[config.mk]
export PLATFORM = ihp-sg13g2
export DESIGN_NAME = pipe_alu
export DESIGN_NICKNAME = d
export VERILOG_FILES = /design/src/rtl/pipe_alu.sv
export SDC_FILE = /design/constraint.sdc
export NUM_CORES = 1
export LEC_CHECK = 0
export ABC_AREA = 1
export BUFFER_PORTS_ARGS = -buffer_cell sg13g2_buf_4
export CAP_MARGIN = 25
export CORE_MARGIN = 18
export CORE_UTILIZATION = 55
export DETAILED_ROUTE_END_ITERATION = 8
export PLACE_DENSITY = 0.73
export SYNTH_ARGS = -nofsm -noshare
export SYNTH_HDL_FRONTEND = slang
export SYNTH_SLANG_ARGS = --single-unit
[constraint.sdc]
create_clock -name clk -period 3.2 [get_ports clk]
set_input_delay 0.32 -clock clk [delete_from_list [all_inputs] [get_ports clk]]
set_output_delay 0.32 -clock clk [all_outputs]
set_load 0.005 [all_outputs]
[src/rtl/pipe_alu.sv]
// Execute-stage integer ALU: 16 operations on A, B and a shift amount, with the
// result and zero flag registered for one cycle of latency into EX/MEM.
module pipe_alu #(
   parameter int WIDTH = 32
) (
   input  logic             clk,
   input  logic             reset,
   input  logic [WIDTH-1:0] a_input,
   input  logic [WIDTH-1:0] b_input,
   input  logic [4:0]       sa,
   input  logic [3:0]       opcode,
   output logic [WIDTH-1:0] resultado,
   output logic             zero
);

   typedef enum logic [3:0] {
      OP_ADD   = 4'b0000,
      OP_SUB   = 4'b0001,
      OP_AND   = 4'b0010,
      OP_OR    = 4'b0011,
      OP_XOR   = 4'b0100,
      OP_NOR   = 4'b0101,
      OP_SLT   = 4'b0110,
      OP_SLTU  = 4'b0111,
      OP_SLLV  = 4'b1000,
      OP_SRLV  = 4'b1001,
      OP_SRAV  = 4'b1010,
      OP_LUI   = 4'b1011,
      OP_SLL   = 4'b1100,
      OP_SRL   = 4'b1101,
      OP_PASSA = 4'b1110,
      OP_SRA   = 4'b1111
   } op_t;

   op_t              op;
   logic [4:0]       var_count;
   logic             lt_signed;
   logic             lt_unsigned;
   logic [WIDTH-1:0] result_next;
   logic             zero_next;

   assign op          = op_t'(opcode);
   // Variable shifts only honour the low five bits of A.
   assign var_count   = a_input[4:0];
   // Direct signed compare; deriving it from the sign of A-B breaks on overflow.
   assign lt_signed   = $signed(a_input) < $signed(b_input);
   assign lt_unsigned = a_input < b_input;

   always_comb begin
      result_next = '0;
      case (op)
         OP_ADD:   result_next = a_input + b_input;
         OP_SUB:   result_next = a_input - b_input;
         OP_AND:   result_next = a_input & b_input;
         OP_OR:    result_next = a_input | b_input;
         OP_XOR:   result_next = a_input ^ b_input;
         OP_NOR:   result_next = ~(a_input | b_input);
         OP_SLT:   result_next = {{(WIDTH-1){1'b0}}, lt_signed};
         OP_SLTU:  result_next = {{(WIDTH-1){1'b0}}, lt_unsigned};
         OP_SLLV:  result_next = b_input << var_count;
         OP_SRLV:  result_next = b_input >> var_count;
         OP_SRAV:  result_next = $unsigned($signed(b_input) >>> var_count);
         OP_LUI:   result_next = {b_input[15:0], 16'h0000};
         OP_SLL:   result_next = b_input << sa;
         OP_SRL:   result_next = b_input >> sa;
         OP_PASSA: result_next = a_input;
         OP_SRA:   result_next = $unsigned($signed(b_input) >>> sa);
         default:  result_next = '0;
      endcase
   end

   assign zero_next = (result_next == '0);

   always_ff @(posedge clk or posedge reset) begin
      if (reset) begin
         resultado <= '0;
         zero      <= 1'b1;
      end else begin
         resultado <= result_next;
         zero      <= zero_next;
      end
   end

endmodule

=== Word level (Yosys, flattened, before mapping) ===
Cells that the tools add are included.

* Add/subtract/negate cells: 2
* Reduce and logical (&&, ||, !) cells: 2
* Bitwise operators: 4
* Magnitude comparators: 2
* Muxes and demuxes: 1
* Equality and inequality tests: 15
* Shifts and indexed selects: 6

{| class="wikitable"
|+ Operator list
! kind !! number
|-
| case mux 32 bit (16 select lines) || 1
|-
| < comparator 32 bit || 2
|-
| left shift 32 x 5 -> 32 bit || 2
|-
| right shift 32 x 5 -> 32 bit || 2
|-
| >>> shifter 32 x 5 -> 32 bit || 2
|-
| adder 32 bit || 1
|-
| AND 32 bit || 1
|-
| equality test 4 bit (second input constant) || 8
|-
| logical NOT 32 bit || 1
|-
| NOT 32 bit || 1
|-
| bitwise OR 32 bit || 1
|-
| subtractor 32 bit || 1
|-
| XOR 32 bit || 1
|-
| equality test 4 x 3 -> 1 bit (second input constant) || 4
|-
| equality test 4 x 2 -> 1 bit (second input constant) || 2
|-
| equality test 4 x 1 -> 1 bit (second input constant) || 1
|-
| logical NOT 4 bit || 1
|}

* Word-level logic and storage cells: 34
* Input port bits: 75
* Output and inout bits: 33
* Flip-flop bits (word level): 33

=== Longest topological paths before layout ===
Gate-level depths: netlist of the first run.

* Word-level depth: 4
* Mapped depth: 37
* Mapped depth without buffers: 35

=== Worst setup path before layout of the first run ===
Ideal clock, no wire load.

* Kind: input port to flip-flop
* Start: input opcode[2]
* End: register zero
* Arrival time: 2.629 ns
* Setup slack: 0.444 ns
* Data required time: 3.073 ns
* Buffers on the path: 6
* Library setup time: 0.127 ns
* Stages on the path: 34
* Path through: buf_4 -> nand2_2 -> nor2_2 -> buf_8 -> nand2_1 -> nand2_2 -> buf_8 -> buf_16 -> buf_16 -> buf_8 -> o21ai_1 -> o21ai_1 -> nand2_2 -> nand3_1 -> nand3_1 -> nand3_1 -> nand2_1 -> nor2b_2 -> nand3_1 -> nor2_1 -> nand3_1 -> nor2_1 -> nand3_1 -> nor2_2 -> nand2_2 -> nor2_2 -> nand2_1 -> nor2_2 -> nor2b_1 -> nand2_2 -> nor2_1 -> nand3_1 -> nor3_2 -> nand3_1

{| class="wikitable"
|+ RTL lines
! element !! line !! source
|-
| from (decl) || 11 || <nowiki>input logic [3:0] opcode,</nowiki>
|-
| to (signal assigned) || 80 || <nowiki>zero <= zero_next;</nowiki>
|-
| to (decl) || 13 || <nowiki>output logic zero</nowiki>
|}

==> results of run 1 <==
==> sequential cells by signal, summed over array words and instances, names as in the netlist <==
signal and flops:
resultado 32, zero 1
==> logic make-up (layout without fill, tap and decap cells) <==
family,after synthesis,in the layout,synth area share (%)
and+or+nand+nor,1340,1340,49.87
AOI/OAI and AO/OA,468,468,20.11
buffers and inverters,414,814,21.44
DFF,33,33,7.202
xor gates and xnor gates,10,10,0.6467
muxes,9,9,0.7275
==> worst min-delay path by stage <==
stage	startpoint	slack [ns]	end
6_report	reset	0.49	resultado[24]
5_1_grt	reset	0.50	resultado[24]
4_1_cts	reset	0.48	resultado[24]
3_5_place_dp	resultado[21]	0.54	resultado[21]
3_3_place_gp	resultado[13]	0.54	resultado[13]
2_1_floorplan	resultado[0]	0.48	resultado[0]
==> layout make-up <==
type / instances / area, sq um
Fill cell: 2417 / 15120
Clock inverter: 7 / 38.10
Sequential cell: 33 / 1617
Timing Repair Buffer: 571 / 5744
Inverter: 227 / 1419
Multi-Input combinational cell: 1827 / 16240
Clock buffer: 9 / 212.3
==> placed cells by master, fill, tap and decap left out, drive strengths merged <==
cell type / netlist / layout
nand3: 292 / 292
nor4: 12 / 12
nand3b: 12 / 12
and3: 10 / 10
mux2: 9 / 9
nor3: 29 / 29
xor2: 2 / 2
or2: 1 / 1
dfrbpq: 33 / 33
nor2: 245 / 245
and2: 14 / 14
inv: 227 / 234
nand2b: 45 / 45
nand4: 18 / 18
a21o: 14 / 14
a221oi: 22 / 22
o21ai: 220 / 220
nor2b: 31 / 31
a21oi: 182 / 182
buf: 187 / 580
a22oi: 30 / 30
nand2: 631 / 631
xnor2: 8 / 8
==> power groups by stage <==
| stage | registers (mW) | clock network (mW) | logic, mW |
|---|---|---|---|
| after floorplan | 0.651 | 0 | 1.00 |
| after global placement | 0.651 | 0 | 1.42 |
| after detailed placement | 0.652 | 0 | 1.45 |
| after CTS | 0.648 | 0.372 | 1.46 |
| after global routing | 0.652 | 0.392 | 1.70 |
| final | 0.647 | 0.368 | 1.59 |
==> Yosys cell counts (all sizes together) <==
master	number	share of area [%]
o21ai	220	8.9
a22oi	30	1.4
xnor2	8	0.52
a221oi	22	1.4
nand4	18	0.87
and2	14	0.57
nor2b	31	1.4
mux2	9	0.73
nor4	12	0.58
dfrbpq	33	7.2
a21o	14	0.79
xor2	2	0.13
nand3b	12	0.68
or2	1	0.040
nor2	245	8.2
nand2	631	22
and3	10	0.57
nor3	29	1.2
nand2b	45	1.9
buf	187	15
inv	227	6.3
a21oi	182	7.5
nand3	292	12
==> stage by stage <==
step,cells,util (%)
2_1_floorplan,2274,-
3_3_place_gp,2608,59.81
3_5_place_dp,2608,59.81
4_1_cts,2624,60.45
5_1_grt,2674,62.56
6_report,2674,62.56
==> what timing repair did <==
item | 4_1_cts | 5_1_grt
setup buffers | 0 | 50
pin swaps | 0 | 76
gates resized for setup | 1 | 83
setup endpoints to repair | 1 | 1
==> routing by layer <==
metal / part of all wire, % / vias to the layer above / routed length [um]
Metal4: 18 / 127 / 13500
Metal2: 36 / 7938 / 27910
Metal3: 44 / 1693 / 33750
Metal1: - / 8244 / -
Metal5: 1.7 / - / 1301
==> flow_summary.yaml, run 1 <==
sta:
  rsz0062_at_grt: "true"
  drv_slew: 0
  whs_ns: 0.4875
  max_slew_margin_pct: 79.67
  tns_ns: -0.02340
  fmax_mhz: 310.2
  tightest_slew_ns: 0.5098
  layout_setup_ws_ns: -0.02340
  drv_fanout: 0
  finalHoldViolCount: 0
  setup_viol: 1
  period_needed_ns: 3.223
  period_share_pct: 100.7
yosys:
  avgSynthCellArea_sq_um: 9.871
  ys_seq_area_share_pct: 7.202
  ys_warn_count: 1
  ys_ff_latch: 33
  synth_fp_nets: 2349
  syn_inst: 2274
  ys_types: 38
  syn-cell-area_sq_um: 22450
worst_setup_path:
  cp-start-kind: "primary input"
  arrival_ns: 3.28
  worst-path-buf-inv: 6
  cp_top_family: "simple AND/OR/NAND/NOR gates"
  crit_path_end: "zero"
  critical_path_class: "primary input to register"
  crit_slowest_cell: "buf_4"
  slowest_delay_ns: 0.14
  path_depth: 32
  crit_required_ns: 3.26
  critPathMostFrequentCell: "nand3_1"
  crit_path_end_kind: "register"
  startpoint: "opcode[1]"
  worstPathMaxFanout: 8
finish:
  diodes: 0
  area_growth_pct: 12.56
  layout.nets: 2744
  final_area_sq_um: 25270
  drive_above_1_share_pct: 16.72
detailed_routing:
  drcViolationCount: 0
  post_drt_wl_per_cell_um: 28.59
  drt-pass1-iter-count: 5
  ant_nets: 0
  routed_wl_um: 76460
  drt_iter0_markers: 2201
  drt-vias-per-instance: 6.732
  vias: 18000
place:
  io_buffers: 107
  place.gp.congestion: 0.7175
  dpl.hpwl_um: 63790
  postPlaceCellArea_sq_um: 24160
  place_ws_ns: -0.2265
clocking:
  clockBufferDepth: 2
  cts_inserted_buffers: 9
  path_clk_slew_ns: 0.04
  cts-root-buf: "buf_8"
  postCtsHoldBufs: 0
  cts.sinks: 33
  cts_tree: "done"
  htree_levels: 3
flow_run:
  maxCapViolations: 0
global_routing:
  use_metal3_pct: 27.59
  use_metal2_pct: 36.39
  first_global_vias: 16260
  grtUsagemetal4_pct: 4.651
  grt_max_degree: 9
  grt_overflow: 0
  grt_use_total_pct: 16.92
  grt_pass1_wl_um: 111400
  busiest_layer: "Metal2"
  antenna_found_initial: 0
floorplan:
  num_rows: 53
  n_tap_cell: 0
  core_sq_um: 40390
  die_area_sq_um: 56660
  die_y_um: 238.0
  die_x_um: 238.0
  start_util_pct: 55.58
  ios: 108
power_and_ir_drop:
  intPower_mw: 1.470
  p_leak_nw: 1071
  power_mw: 2.607
  p_sw_mw: 1.136
  seqPwrFrac_pct: 24.8
  switching_share_pct: 43.56
  combPwrFrac_pct: 61.1
  vdd_drop_max_mv: 4.216
  power_density_nw_per_um2: 103.2
  clkPwrFrac_pct: 14.1
worst_hold_path:
  hold_class: "primary input to asynchronous set/reset pin"
run_status:
  violations: "negative setup slack"
  status: "finished, violations left"
Power figures use the tool's default switching activity.
==> run 2, diff against run 1 <==
- CORE_UTILIZATION: 55 -> 25
- CTS_CLUSTER_SIZE: unset -> 7
- PLACE_DENSITY: 0.73 -> unset
- SKIP_LAST_GASP: unset -> 1
==> flow_summary.yaml, run 2 (synthesized netlist as in run 1, its figures left out) <==
run_status:
  status: "finished, violations left"
  violations: "negative setup slack"
sta:
  setup_viol: 1
  drv_slew: 0
  layout_setup_ws_ns: -0.01129
  whs_ns: 0.5291
  drv_fanout: 0
  tightest_slew_ns: 0.4388
  tns_ns: -0.01129
  finalHoldViolCount: 0
  fmax_mhz: 311.4
  max_slew_margin_pct: 82.50
  period_share_pct: 100.4
  period_needed_ns: 3.211
  rsz0062_at_grt: "true"
worst_setup_path:
  cp_top_family: "simple AND/OR/NAND/NOR gates"
  crit_slowest_cell: "o21ai_1"
  cp-start-kind: "primary input"
  arrival_ns: 3.26
  critical_path_class: "primary input to register"
  worstPathMaxFanout: 8
  crit_path_end_kind: "register"
  worst-path-buf-inv: 5
  crit_required_ns: 3.25
  critPathMostFrequentCell: "nand3_1"
  slowest_delay_ns: 0.21
finish:
  fillers: 6446
  diodes: 0
  layout_commonest_cell: "nand2_1"
  layout.nets: 2800
  top_register: "resultado"
  final_cell_mix: "nand2_1 (501), buf_1 (417), nand3_1 (292)"
  top_regs: "resultado: 32 flops, zero: 1 flops"
  utilization_pct: 29.12
  drive_above_1_share_pct: 16.52
  area_growth_pct: 15.84
  largest_register_ffs: 32
power_and_ir_drop:
  power_mw: 2.861
  clkPwrFrac_pct: 20.6
  seqPwrFrac_pct: 22.7
  switching_share_pct: 40.44
  power_density_nw_per_um2: 110.0
  vdd_drop_max_mv: 9.711
  p_leak_nw: 4043
  combPwrFrac_pct: 56.7
  intPower_mw: 1.700
  p_sw_mw: 1.157
global_routing:
  first_global_vias: 16300
  grt_max_degree: 9
  grt_pass1_wl_um: 116500
  antenna_found_initial: 0
  grt_use_total_pct: 9.112
  grt_overflow: 0
floorplan:
  die_area_sq_um: 112700
  die_y_um: 335.7
  num_rows: 79
  ios: 108
  start_util_pct: 25.14
  n_tap_cell: 0
  die_x_um: 335.7
  core_sq_um: 89300
detailed_routing:
  vias: 17590
  post_drt_wl_per_cell_um: 29.73
  routed_wl_um: 81180
  ant_nets: 0
  drt-pass1-iter-count: 5
  drt-vias-per-instance: 6.441
  drcViolationCount: 0
  drt_iter0_markers: 1562
clocking:
  clockBufferDepth: 2
  postCtsHoldBufs: 0
  htree_levels: 3
  cts_inserted_buffers: 9
  cts_tree: "done"
  cts.sinks: 33
  cts-root-buf: "buf_16"
  path_clk_slew_ns: 0.02
place:
  io_buffers: 107
  dpl.hpwl_um: 69460
  place.gp.congestion: 0.6356
  place_ws_ns: -0.3486
worst_hold_path:
  hold_class: "primary input to register"
flow_run:
  maxCapViolations: 0
run 2: cell count changes in the layout (fill, tap and decap cells not counted), moves of 2 or more:
cell,before,now
buf_1,371,417
a21oi_2,15,12
buf_4,114,111
buf_2,54,57
a21oi_1,167,170
nand2_2,135,130
nand2_1,496,501
nor2_1,220,218
nor2_2,25,27
buf_16,7,17
run 2: layout make-up:
cell class                      instances  area [sq um]  area share (%)
Clock inverter                          7         38.10          0.1465
Clock buffer                            9         408.2           1.570
Sequential cell                        33          1617           6.217
Inverter                              227          1413           5.435
Multi-Input combinational cell       1827         16210           62.33
Timing Repair Buffer                  627          6320           24.30
run 2: what timing repair did:
item	in CTS	in global routing
resized for setup	7	71
gates cloned	0	0
pin swaps	5	56
setup buffers	24	21
setup endpoints to repair	1	3
endpoints found under the hold margin	0	0
run 2: layer usage:
metal	track usage, %	wire length, um
Metal3	16.28	39460
Metal2	19.50	32010
Metal5	0.1125	854
Metal4	0.8765	8854
run 2: power groups by stage:
stage / sequential (mW) / clock, mW / combinational, mW
after CTS: 0.650 / 0.599 / 1.54
after floorplan: 0.651 / 0 / 1.00
final: 0.649 / 0.590 / 1.62
after global placement: 0.653 / 0 / 1.51
after detailed placement: 0.653 / 0 / 1.51
after global routing: 0.652 / 0.623 / 1.75
run 2: tightest hold or removal path: stages:
cell	delay [ns]
buf_4	0.08
nand2_1	0.06
a21oi_1	0.08
nor2_2	0.09
inv_1	0.04
run 2: worst paths after layout:
path	from	end	slack, ns	cells past startpoint
setup / recovery	opcode[1]	zero	-0.01	32
hold / removal	a_input[31]	resultado[0]	0.53	5
max in group asynchronous	reset	resultado[31]	2.18	4
min in group asynchronous	reset	resultado[20]	0.55	2
run 2: per-stage QoR:
step | std cells | area, sq um
5_1_grt | 2730 | 26000
2_1_floorplan | 2274 | 22450
3_3_place_gp | 2673 | 24820
4_1_cts | 2714 | 25480
6_report | 2730 | 26000
3_5_place_dp | 2674 | 24830
